## config.mk

```make
export PLATFORM = ihp-sg13g2
export DESIGN_NAME = kmeans_update_acc_k3_d3
export DESIGN_NICKNAME = d
export VERILOG_FILES = /design/src/rtl/kmeans_update_acc_k3_d3.sv
export SDC_FILE = /design/constraint.sdc
export NUM_CORES = 2
export LEC_CHECK = 0
export BUFFER_PORTS_ARGS = -buffer_cell sg13g2_buf_4
export CAP_MARGIN = 20
export CORE_AREA = 25 25 389 392
export CTS_CLUSTER_SIZE = 7
export DETAILED_ROUTE_END_ITERATION = 7
export DIE_AREA = 0 0 414 417
export PLACE_DENSITY = 0.73
export SETUP_SLACK_MARGIN = 0.4
export SKIP_LAST_GASP = 1
export SYNTH_ARGS = -nofsm -noshare
export SYNTH_HDL_FRONTEND = slang
export SYNTH_SLANG_ARGS = --single-unit
```

## constraint.sdc

```tcl
create_clock -name clk -period 2.9 [get_ports clk]
set_input_delay 0.87 -clock clk [delete_from_list [all_inputs] [get_ports clk]]
set_output_delay 0.87 -clock clk [all_outputs]
set_load 0.05 [all_outputs]
```

## src/rtl/kmeans_update_acc_k3_d3.sv

```systemverilog
// kmeans_update_acc_k3_d3: per-centroid sum/count accumulator with sequential restoring-divide centroid update
module kmeans_update_acc_k3_d3 #(
    parameter int input_data_width = 16,
    parameter int count_width      = 16
) (
    input  logic                        clk,
    input  logic                        rst_n,
    input  logic                        in_valid,
    input  logic                        in_last,
    input  logic [input_data_width-1:0] input_data0,
    input  logic [input_data_width-1:0] input_data1,
    input  logic [input_data_width-1:0] input_data2,
    input  logic [1:0]                  selected_centroid,
    output logic                        in_ready,
    output logic                        out_valid,
    output logic [1:0]                  out_idx,
    output logic [input_data_width-1:0] out_data0,
    output logic [input_data_width-1:0] out_data1,
    output logic [input_data_width-1:0] out_data2,
    output logic [count_width-1:0]      out_count,
    output logic                        out_empty,
    output logic                        overflow
);
    localparam int sw  = input_data_width + count_width;
    localparam int cnw = $clog2(sw);
    localparam logic [2:0] s_acc = 3'd0, s_load = 3'd1, s_div = 3'd2, s_emit = 3'd3, s_clear = 3'd4;
    logic [2:0]                  state;
    logic [1:0]                  k;
    logic [cnw-1:0]              cnt;
    logic [sw-1:0]               sum [3][3];
    logic [count_width-1:0]      count [3];
    logic [sw-1:0]               quo [3];
    logic [sw-1:0]               quo_n [3];
    logic [count_width-1:0]      rem [3];
    logic [count_width-1:0]      rem_n [3];
    logic [count_width:0]        sh [3];
    logic [count_width-1:0]      dvs;
    logic [input_data_width-1:0] din [3];
    logic [input_data_width-1:0] dout [3];
    logic                        hit;
    logic                        sat;
    assign din[0]    = input_data0;
    assign din[1]    = input_data1;
    assign din[2]    = input_data2;
    assign out_data0 = dout[0];
    assign out_data1 = dout[1];
    assign out_data2 = dout[2];
    assign in_ready  = state == s_acc;
    assign out_valid = state == s_emit;
    assign hit       = in_valid && in_ready && selected_centroid != 2'd3;
    assign sat       = hit && &count[selected_centroid];
    // Remainder after a successful subtract is below the divisor, so the low count_width bits suffice
    always_comb begin
        for (int j = 0; j < 3; j++) begin
            sh[j]    = {rem[j], quo[j][sw-1]};
            rem_n[j] = sh[j] >= {1'b0, dvs} ? sh[j][count_width-1:0] - dvs : sh[j][count_width-1:0];
            quo_n[j] = {quo[j][sw-2:0], sh[j] >= {1'b0, dvs}};
        end
    end
    always_ff @(posedge clk) begin
        if (!rst_n) begin
            state     <= s_acc;
            k         <= 2'd0;
            cnt       <= '0;
            dvs       <= '0;
            overflow  <= 1'b0;
            out_idx   <= 2'd0;
            out_count <= '0;
            out_empty <= 1'b0;
            for (int j = 0; j < 3; j++) begin
                dout[j]  <= '0;
                quo[j]   <= '0;
                rem[j]   <= '0;
                count[j] <= '0;
                for (int i = 0; i < 3; i++) sum[j][i] <= '0;
            end
        end else begin
            case (state)
                s_acc: begin
                    if (sat) overflow <= 1'b1;
                    if (hit && !sat) begin
                        count[selected_centroid] <= count[selected_centroid] + count_width'(1);
                        for (int j = 0; j < 3; j++)
                            sum[selected_centroid][j] <= sum[selected_centroid][j] + sw'(din[j]);
                    end
                    if (in_valid && in_last) begin
                        state <= s_load;
                        k     <= 2'd0;
                    end
                end
                s_load: begin
                    dvs   <= count[k];
                    cnt   <= '0;
                    state <= s_div;
                    for (int j = 0; j < 3; j++) begin
                        quo[j] <= sum[k][j];
                        rem[j] <= '0;
                    end
                end
                s_div: begin
                    cnt <= cnt + cnw'(1);
                    for (int j = 0; j < 3; j++) begin
                        quo[j] <= quo_n[j];
                        rem[j] <= rem_n[j];
                    end
                    if (cnt == cnw'(sw - 1)) begin
                        state     <= s_emit;
                        out_idx   <= k;
                        out_count <= dvs;
                        out_empty <= dvs == '0;
                        for (int j = 0; j < 3; j++)
                            dout[j] <= dvs == '0 ? '0 : quo_n[j][input_data_width-1:0];
                    end
                end
                s_emit: begin
                    state <= k == 2'd2 ? s_clear : s_load;
                    k     <= k == 2'd2 ? 2'd0 : k + 2'd1;
                end
                s_clear: begin
                    state <= s_acc;
                    for (int j = 0; j < 3; j++) begin
                        count[j] <= '0;
                        for (int i = 0; i < 3; i++) sum[j][i] <= '0;
                    end
                end
                default: state <= s_acc;
            endcase
        end
    end
endmodule

```

## ihp-sg13g2_excerpts/config.mk

```make
# Some lines of ihp-sg13g2/config.mk
# The design's config.mk overrides what is set with ?=.
export DONT_USE_CELLS += \
sg13g2_lgcp_1 \
sg13g2_sighold \
sg13g2_slgcp_1 \
sg13g2_dfrbp_2
export IO_PLACER_V ?= Metal2
export IO_PLACER_H ?= Metal3
export CORE_MARGIN ?= 17.5
export PLACE_DENSITY ?= 0.65
export MIN_ROUTING_LAYER    ?= Metal2
export MAX_ROUTING_LAYER    ?= Metal5
```

## ihp-sg13g2_excerpts/tech.lef

```lef
# Some lines of ihp-sg13g2/lef/sg13g2_tech.lef
LAYER Metal1
  TYPE ROUTING ;
  DIRECTION HORIZONTAL ;
  PITCH 0.42 ;
  WIDTH 0.16 ;
END Metal1
LAYER Metal2
  TYPE ROUTING ;
  DIRECTION VERTICAL ;
  PITCH 0.48 ;
  WIDTH 0.20 ;
END Metal2
LAYER Metal3
  TYPE ROUTING ;
  DIRECTION HORIZONTAL ;
  PITCH 0.42 ;
  WIDTH 0.20 ;
END Metal3
LAYER Metal4
  TYPE ROUTING ;
  DIRECTION VERTICAL ;
  PITCH 0.48 ;
  WIDTH 0.20 ;
END Metal4
LAYER Metal5
  TYPE ROUTING ;
  DIRECTION HORIZONTAL ;
  PITCH 0.42 ;
  WIDTH 0.20 ;
END Metal5
# Some lines of ihp-sg13g2/lef/sg13g2_stdcell.lef
SITE CoreSite
  CLASS CORE ;
  SIZE 0.48 BY 3.78 ;
END CoreSite
```

## ihp-sg13g2_excerpts/setRC.tcl

```tcl
# Some lines of ihp-sg13g2/setRC.tcl
# kohm/um and pF/um, for estimates until the routed wires are extracted.
set_layer_rc -layer Metal2 -resistance 2.53519E-03 -capacitance 1.69121E-04
set_layer_rc -layer Metal3 -resistance 1.54329E-03 -capacitance 1.82832E-04
set_layer_rc -layer Metal4 -resistance 6.31424E-04 -capacitance 1.66454E-04
set_layer_rc -layer Metal5 -resistance 6.84051E-04 -capacitance 8.57431E-05
set_wire_rc -signal -resistance 2.07259E-03 -capacitance 1.73072E-04
set_wire_rc -clock -resistance 2.48603E-03 -capacitance 1.44812E-04
```

## ihp-sg13g2_excerpts/cells.lib

```liberty
/* Parts of the Liberty data used for synthesis and timing (excerpt, values as in the source).
   Cells: for some kinds of gate, the type with the most instances after synthesis. It also covers
   part of the worst setup path after synthesis. Delay tables are given for some arcs of that path,
   cut to the rows and columns near its slews and loads. Where several tables fit an arc's edges,
   the slowest sets its delay; tables that set no delay on this path are left out. Other cells,
   attributes and tables are omitted. */
/* ihp-sg13g2/lib/sg13g2_stdcell_typ_1p20V_25C.lib */
library (sg13g2_stdcell_typ_1p20V_25C) {
  delay_model : table_lookup;
  capacitive_load_unit (1,pf);
  leakage_power_unit : "1pW";
  time_unit : "1ns";
  voltage_unit : "1V";
  nom_temperature : 25;
  nom_voltage : 1.2;
  operating_conditions (sg13g2_stdcell_typ_1p20V_25C) {
    process : 1;
    temperature : 25;
    voltage : 1.2;
  }
  lu_table_template (TIMING_DELAY_7x7ds1) {
    variable_1 : input_net_transition;
    variable_2 : total_output_net_capacitance;
  }
  cell (sg13g2_a22oi_1) {
    area : 10.8486;
    cell_leakage_power : 138.865;
    pin (Y) {
      direction : "output";
      function : "!((A1*A2)+(B1*B2))";
      max_capacitance : 0.3;
    }
    pin (A1) {
      direction : "input";
      capacitance : 0.00310361;
      rise_capacitance : 0.00308057;
      fall_capacitance : 0.00312665;
    }
    pin (A2) {
      direction : "input";
      capacitance : 0.00309569;
      rise_capacitance : 0.00314706;
      fall_capacitance : 0.00304433;
    }
    pin (B1) {
      direction : "input";
      capacitance : 0.00303787;
      rise_capacitance : 0.00317505;
      fall_capacitance : 0.0029007;
    }
    pin (B2) {
      direction : "input";
      capacitance : 0.00301539;
      rise_capacitance : 0.00307879;
      fall_capacitance : 0.002952;
    }
  }
  cell (sg13g2_and4_1) {
    area : 14.5152;
    pin (X) {
      direction : "output";
      function : "(A*B*C*D)";
      max_capacitance : 0.3;
      timing () {
        related_pin : "D";
        timing_sense : positive_unate;
        timing_type : combinational;
        cell_rise (TIMING_DELAY_7x7ds1) {
          index_1 ("0.0966, 0.174, 0.3294");
          index_2 ("0.001, 0.0234");
          values ( \
            "0.167619, 0.250848", \
            "0.188147, 0.272422", \
            "0.219707, 0.306693" \
          );
        }
      }
    }
    pin (A) {
      direction : "input";
      capacitance : 0.00236977;
      rise_capacitance : 0.0023564;
      fall_capacitance : 0.00238314;
    }
    pin (B) {
      direction : "input";
      capacitance : 0.00249579;
      rise_capacitance : 0.00253026;
      fall_capacitance : 0.00246131;
    }
    pin (C) {
      direction : "input";
      capacitance : 0.00249119;
      rise_capacitance : 0.00253497;
      fall_capacitance : 0.00244741;
    }
    pin (D) {
      direction : "input";
      capacitance : 0.00249915;
      rise_capacitance : 0.00255237;
      fall_capacitance : 0.00244592;
    }
  }
  cell (sg13g2_buf_2) {
    area : 9.072;
    pin (X) {
      direction : "output";
      function : "A";
      max_capacitance : 0.6;
      timing () {
        related_pin : "A";
        timing_sense : positive_unate;
        timing_type : combinational;
        cell_fall (TIMING_DELAY_7x7ds1) {
          index_1 ("0.0186, 0.0966");
          index_2 ("0.001, 0.0468, 0.078");
          values ( \
            "0.0610477, 0.122568, 0.157706", \
            "0.0973287, 0.160149, 0.195372" \
          );
        }
      }
    }
    pin (A) {
      direction : "input";
      capacitance : 0.00261926;
      rise_capacitance : 0.002663;
      fall_capacitance : 0.00257552;
    }
  }
  cell (sg13g2_dfrbpq_1) {
    area : 48.9888;
    cell_leakage_power : 510.516;
    pin (Q) {
      direction : "output";
      function : "IQ";
      max_capacitance : 0.3;
    }
    pin (CLK) {
      direction : "input";
      capacitance : 0.00276968;
      rise_capacitance : 0.00296935;
      fall_capacitance : 0.00253673;
    }
    pin (D) {
      direction : "input";
      capacitance : 0.00141962;
      rise_capacitance : 0.00140953;
      fall_capacitance : 0.00142972;
    }
    pin (RESET_B) {
      direction : "input";
      capacitance : 0.00508666;
      rise_capacitance : 0.00509659;
      fall_capacitance : 0.00507838;
    }
    ff (IQ,IQN) {
      clear : "RESET_B'";
      clocked_on : "CLK";
      next_state : "D";
    }
  }
  cell (sg13g2_nand3_1) {
    area : 9.072;
    cell_leakage_power : 87.1848;
    pin (Y) {
      direction : "output";
      function : "!(A*B*C)";
      max_capacitance : 0.3;
    }
    pin (A) {
      direction : "input";
      capacitance : 0.00287977;
      rise_capacitance : 0.00291574;
      fall_capacitance : 0.0028438;
    }
    pin (B) {
      direction : "input";
      capacitance : 0.00300949;
      rise_capacitance : 0.00311491;
      fall_capacitance : 0.00290407;
    }
    pin (C) {
      direction : "input";
      capacitance : 0.00297917;
      rise_capacitance : 0.00310025;
      fall_capacitance : 0.00285809;
    }
  }
  cell (sg13g2_nand4_1) {
    area : 10.8864;
    pin (Y) {
      direction : "output";
      function : "!(A*B*C*D)";
      max_capacitance : 0.3;
      timing () {
        related_pin : "C";
        timing_sense : negative_unate;
        timing_type : combinational;
        cell_fall (TIMING_DELAY_7x7ds1) {
          index_1 ("0.0186, 0.0966");
          index_2 ("0.001, 0.0234");
          values ( \
            "0.0791897, 0.257114", \
            "0.10484, 0.287102" \
          );
        }
      }
    }
    pin (A) {
      direction : "input";
      capacitance : 0.00287103;
      rise_capacitance : 0.00290247;
      fall_capacitance : 0.00283958;
    }
    pin (B) {
      direction : "input";
      capacitance : 0.00301034;
      rise_capacitance : 0.00310698;
      fall_capacitance : 0.00291369;
    }
    pin (C) {
      direction : "input";
      capacitance : 0.00302907;
      rise_capacitance : 0.00313842;
      fall_capacitance : 0.00291972;
    }
    pin (D) {
      direction : "input";
      capacitance : 0.00299934;
      rise_capacitance : 0.00312127;
      fall_capacitance : 0.00287742;
    }
  }
  cell (sg13g2_nor4_1) {
    area : 10.8864;
    pin (Y) {
      direction : "output";
      function : "!(A+B+C+D)";
      max_capacitance : 0.3;
      timing () {
        related_pin : "D";
        timing_sense : negative_unate;
        timing_type : combinational;
        cell_rise (TIMING_DELAY_7x7ds1) {
          index_1 ("0.0186, 0.0966, 0.174");
          index_2 ("0.001, 0.0234, 0.039");
          values ( \
            "0.0712824, 0.340684, 0.524092", \
            "0.0957404, 0.36616, 0.550425", \
            "0.114737, 0.393262, 0.577371" \
          );
        }
      }
    }
    pin (A) {
      direction : "input";
      capacitance : 0.00298675;
      rise_capacitance : 0.0029524;
      fall_capacitance : 0.00302109;
    }
    pin (B) {
      direction : "input";
      capacitance : 0.003003;
      rise_capacitance : 0.00299387;
      fall_capacitance : 0.00301212;
    }
    pin (C) {
      direction : "input";
      capacitance : 0.00297233;
      rise_capacitance : 0.00298617;
      fall_capacitance : 0.00295848;
    }
    pin (D) {
      direction : "input";
      capacitance : 0.00283259;
      rise_capacitance : 0.00292446;
      fall_capacitance : 0.00274073;
    }
  }
  cell (sg13g2_o21ai_1) {
    area : 9.072;
    cell_leakage_power : 126.64;
    pin (Y) {
      direction : "output";
      function : "!((A1+A2)*B1)";
      max_capacitance : 0.3;
      timing () {
        related_pin : "B1";
        timing_sense : negative_unate;
        timing_type : combinational;
        when : "(!A1 * A2)";
        cell_rise (TIMING_DELAY_7x7ds1) {
          index_1 ("0.0186, 0.0966");
          index_2 ("0.001, 0.0234, 0.039");
          values ( \
            "0.0262113, 0.103863, 0.156151", \
            "0.049992, 0.147256, 0.200681" \
          );
        }
      }
    }
    pin (A1) {
      direction : "input";
      capacitance : 0.00337155;
      rise_capacitance : 0.00346418;
      fall_capacitance : 0.00327892;
    }
    pin (A2) {
      direction : "input";
      capacitance : 0.0033406;
      rise_capacitance : 0.00352754;
      fall_capacitance : 0.00315366;
    }
    pin (B1) {
      direction : "input";
      capacitance : 0.00320963;
      rise_capacitance : 0.00329962;
      fall_capacitance : 0.00311964;
    }
  }
}
```

Use of the excerpt's cells after synthesis --
Cells by type:
- dfrbpq_1 | count 576, total area 28217.5 um2
- o21ai_1 | count 484, total area 4390.8 um2
- nand3_1 | count 377, total area 3420.1 um2
- a22oi_1 | count 363, total area 3938.0 um2
- buf_2 | count 53, total area 480.8 um2
- nor4_1 | count 39, total area 424.6 um2
- nand4_1 | count 18, total area 196.0 um2
- and4_1 | count 4, total area 58.1 um2
- other types (29) | count 1928, total area 20551.7 um2
- all cells | count 3842, total area 61677.7 um2

Slew, load and delay along the worst setup path after synthesis --
No wires, ideal clock.
Launch: path kind input -> register, input arrival 0.8700 ns
Arcs:
- buf_16 | timing arc A->X, edges rise->rise, slew at the input 0.0000 ns, output load 0.0294 pF, cell delay 0.0526 ns
- nor2b_2 | timing arc B_N->Y, edges rise->rise, slew at the input 0.0205 ns, output load 0.0087 pF, cell delay 0.1023 ns
- buf_8 | timing arc A->X, edges rise->rise, slew at the input 0.0546 ns, output load 0.0338 pF, cell delay 0.0862 ns
- a22oi_1 | timing arc A2->Y, edges rise->fall, slew at the input 0.0317 ns, output load 0.0026 pF, cell delay 0.0602 ns
- buf_2 | timing arc A->X, edges fall->fall, slew at the input 0.0474 ns, output load 0.0171 pF, cell delay 0.0963 ns
- or4_1 | timing arc C->X, edges fall->fall, slew at the input 0.0398 ns, output load 0.0026 pF, cell delay 0.1793 ns
- buf_2 | timing arc A->X, edges fall->fall, slew at the input 0.0408 ns, output load 0.0161 pF, cell delay 0.0917 ns
- nor4_2 | timing arc D->Y, edges fall->rise, slew at the input 0.0382 ns, output load 0.0108 pF, cell delay 0.1276 ns
- and4_1 | timing arc D->X, edges rise->rise, slew at the input 0.1546 ns, output load 0.0027 pF, cell delay 0.1892 ns
- buf_2 | timing arc A->X, edges rise->rise, slew at the input 0.0386 ns, output load 0.0136 pF, cell delay 0.0851 ns
- nand4_1 | timing arc C->Y, edges rise->fall, slew at the input 0.0402 ns, output load 0.0026 pF, cell delay 0.0989 ns
- buf_2 | timing arc A->X, edges fall->fall, slew at the input 0.0699 ns, output load 0.0163 pF, cell delay 0.1057 ns
- nor4_1 | timing arc D->Y, edges fall->rise, slew at the input 0.0393 ns, output load 0.0088 pF, cell delay 0.1722 ns
- nor2_2 | timing arc B->Y, edges rise->fall, slew at the input 0.2097 ns, output load 0.0161 pF, cell delay 0.0985 ns
- nand2_1 | timing arc B->Y, edges fall->rise, slew at the input 0.0692 ns, output load 0.0039 pF, cell delay 0.0528 ns
- buf_4 | timing arc A->X, edges rise->rise, slew at the input 0.0391 ns, output load 0.0447 pF, cell delay 0.1177 ns
- buf_8 | timing arc A->X, edges rise->rise, slew at the input 0.0611 ns, output load 0.0454 pF, cell delay 0.0940 ns
- buf_8 | timing arc A->X, edges rise->rise, slew at the input 0.0375 ns, output load 0.0310 pF, cell delay 0.0768 ns
- nand3_1 | timing arc C->Y, edges rise->fall, slew at the input 0.0297 ns, output load 0.0031 pF, cell delay 0.0737 ns
- o21ai_1 | timing arc B1->Y, edges fall->rise, slew at the input 0.0645 ns, output load 0.0014 pF, cell delay 0.0418 ns
At the end point: data arrival time 2.8727 ns, required time 2.7700 ns, setup slack -0.1027 ns

==> impl_metrics.json <==
{
  "run_status": "finished with violations",
  "violations": "max-fanout violations, negative setup slack",
  "drive_gt1_frac": 0.116,
  "initial_cell_density_of_the_core": 0.468,
  "dpl.hpwl_um": 103000,
  "timing.critical_path.to_type": "flop",
  "postSynthRegisterBits": 576,
  "postSynthCellCount": 3842,
  "port-buffer-count": 123,
  "synth_commonest_cells": "sg13g2_dfrbpq_1, sg13g2_o21ai_1, sg13g2_nand3_1, sg13g2_a22oi_1, sg13g2_nand2_1",
  "grt_antenna_before_repair": 0,
  "die_w_um": 414,
  "drcViolationCount": 0,
  "synthDominantCellAreaShare": 0.458,
  "grt_usage": 0.101,
  "cts-root-buf": "sg13g2_buf_16",
  "power_frac_comb": 0.172,
  "clock_share_of_power": 0.352,
  "fin_nets": 5152,
  "timing_hold_violations_final": 0,
  "totalPowerFinal_mw": 23.7,
  "path_common_cell": "sg13g2_buf_1",
  "row_count": 96,
  "dp_worst_setup_slack_ps": -418,
  "cellPowerDensity_nw_per_um2": 299,
  "worst_setup_path_start_kind": "input port",
  "diodes": 0,
  "grt_start_max_net_pins": 17,
  "cp_data_arrival_time_ps": 3400,
  "worst_skew_pair.late_latency_ps": 350,
  "cts_buffer_depth": 3,
  "netlist_top_cells_area": "sg13g2_dfrbpq_1, sg13g2_o21ai_1, sg13g2_mux2_1",
  "initialDrtViolationCount": 2012,
  "switching_share": 0.220,
  "wl_per_cell_um": 26.8,
  "power.leakage_nw": 3870,
  "timing.critical_path.required_ps": 3110,
  "synth_cell_type_count": 37,
  "global_route.overflow_total": 0,
  "fin_tns_setup_ps": -15400,
  "vdd_ir_drop_max_mv": 16.8,
  "min_path_type": "reg -> reg",
  "area.growth.synth_to_final_pct": 28.2,
  "final_max_slew_viol_count": 0,
  "syn-cell-area_um2": 61700,
  "ios": 124,
  "grt_pass1_vias": 30938,
  "dieArea_um2": 173000,
  "final_min_period_over_clock_period": 1.10,
  "grt_first_pass_wirelength_um": 213000,
  "tap-cell-count": 0,
  "worst-path-max-fanout": 3,
  "fin_skew_ps": 10.9,
  "max_freq_mhz": 314,
  "final.fill_count": 6696,
  "sequentialPowerShare": 0.477,
  "setup_ws_ps": -286,
  "setup.worst_path.class": "in -> reg",
  "worst-r2r-setup-slack_ps": 180,
  "transition_time_at_the_pin_with_the_least_slew_margin_ps": 628,
  "total_of_endpoints_with_negative_setup_slack_in_the_final_report": 279,
  "htreeDepth": 4,
  "drv_cap": 0,
  "timing.slew.headroom": 0.749,
  "routed_via_density": 6.15,
  "netlist.top_cell.by_area": "sg13g2_dfrbpq_1",
  "synth_seq_area_share": 0.458,
  "detailedRoute.firstPassIterationCount": 5,
  "cts.clk_slew.worst_paths_ps": 20,
  "synth.most_common_cell": "sg13g2_dfrbpq_1",
  "average_cell_area_after_synthesis_um2": 16.1,
  "finalInstanceArea_um2": 79100,
  "max_stage_delay_ps": 180,
  "dpl-instance-area_um2": 71100,
  "slowest_stage": "sg13g2_xor2_1",
  "dieHeight_um": 417,
  "dominantRegCellSynth": "sg13g2_dfrbpq_1",
  "drtAntennaViolNets": 0,
  "place.gp.congestion": 0.483,
  "timing.final.crit_period_ps": 3190,
  "cts_inserted_buffers": 100,
  "setup_repair_after_global_routing_missed_its_margin": "true",
  "via_count": 31412,
  "cts_tree": "done",
  "p_sw_mw": 5.20,
  "synth.yosys.warnings": 3,
  "sink_count_of_the_clock_tree": 576,
  "number_of_max_fanout_violations_in_the_final_report": 1,
  "p_int_mw": 18.5,
  "coreArea_um2": 132000,
  "wl_um": 137000
}
==> state kept, by name, indices dropped and copies added, names as in the netlist, named ones only <==
register	count
dvs	16
out_empty	1
quo	96
k	2
dout	48
rem	48
count	48
overflow	1
out_count	16
cnt	5
out_idx	2
state	3
sum	288
==> cell usage in the layout (no fill, tap or decap), types with 30 or more instances in the layout <==
cell type | netlist | layout
sg13g2_o21ai_1 | 484 | 484
sg13g2_tiehi | 1 | 576
sg13g2_a22oi_1 | 363 | 363
sg13g2_nor3_1 | 75 | 65
sg13g2_xnor2_1 | 146 | 146
sg13g2_nand2b_1 | 90 | 90
sg13g2_buf_8 | 30 | 99
sg13g2_inv_1 | 153 | 152
sg13g2_buf_16 | 4 | 164
sg13g2_nand2_1 | 298 | 277
sg13g2_buf_1 | 289 | 612
sg13g2_nor4_1 | 39 | 30
sg13g2_buf_2 | 53 | 114
sg13g2_nand3_1 | 377 | 377
sg13g2_nor2_1 | 106 | 105
sg13g2_buf_4 | 69 | 149
sg13g2_a21o_1 | 42 | 42
sg13g2_dfrbpq_1 | 576 | 576
sg13g2_a221oi_1 | 44 | 44
sg13g2_nor2b_1 | 52 | 49
sg13g2_a21oi_1 | 112 | 109
sg13g2_xor2_1 | 59 | 59
sg13g2_mux2_1 | 228 | 228
==> power by group through the flow <==
stage / Combinational [mW] / Sequential, mW / Clock [mW]
2_1_floorplan: 3.02 / 11.2 / 0
3_3_place_gp: 3.78 / 11.4 / 0
3_5_place_dp: 3.86 / 11.4 / 0
4_1_cts: 4.00 / 11.3 / 8.36
5_1_grt: 4.47 / 11.3 / 8.68
6_report: 4.06 / 11.3 / 8.32
==> per-layer routing <==
layer   global-route usage  vias up  wire, um
Metal1                   -    16018         -
Metal2               0.260    14356     73500
Metal3               0.154     1028     57100
Metal4             0.00281       10      6310
Metal5                   0        -        50
==> critical path: cells and delay by family <==
family                 cells  cell delay (ps)
AO/OA/AOI/OAI              2              210
XOR/XNOR                   1              180
buffers and inverters     28             1980
multiplexers               1              160
==> cell families (layout without fill, tap and decap cells) <==
logic type             count (synthesis)  in the layout  synth area share
AO/OA/AOI/OAI                       1046           1046             0.171
XOR/XNOR                             205            205            0.0482
buffers and inverters                600           1293            0.0862
flip-flops                           576            576             0.458
multiplexers                         228            228            0.0671
other                                  1            576          0.000118
AND/OR/NAND/NOR                     1186           1186             0.170
==> layout make-up <==
cell class / instances / area (um^2) / area share
flip-flops and latches: 576 / 28200 / 0.357
tie cells: 576 / 4180 / 0.0529
clock buffers: 114 / 5170 / 0.0654
multi-input cells: 2665 / 28400 / 0.360
repair buffers: 1024 / 12200 / 0.155
inverters: 155 / 849 / 0.0107
==> through the flow <==
| stage | utilization | std cells | hold slack (ps) |
|---|---|---|---|
| global route | 0.600 | 5110 | 303 |
| finish | 0.600 | 5110 | 284 |
| detailed placement | 0.539 | 4859 | 280 |
| global placement | 0.539 | 4858 | 275 |
| floorplan | - | 4417 | 262 |
| CTS | 0.598 | 5095 | 287 |
==> path summary, 6_finish.rpt <==
check,startpoint,to,cells after the start
worst max register to register,dvs[0]$_SDFFE_PN0P_,rem[0][22]$_SDFFCE_PN0P_,13
worst min-delay path,overflow$_SDFFE_PN0P_,overflow$_SDFFE_PN0P_,2
worst max-delay path,selected_centroid[1],count[1][3]$_SDFFCE_PN0P_,32
worst min register to register,overflow$_SDFFE_PN0P_,overflow$_SDFFE_PN0P_,2
==> repair_timing <==
item,CTS,global route
gates resized for setup,161,30
setup buffers,122,15
endpoints found under the setup margin,357,389
pin swaps,113,32
hold buffers,0,0
(Power assumes the default switching activity.)
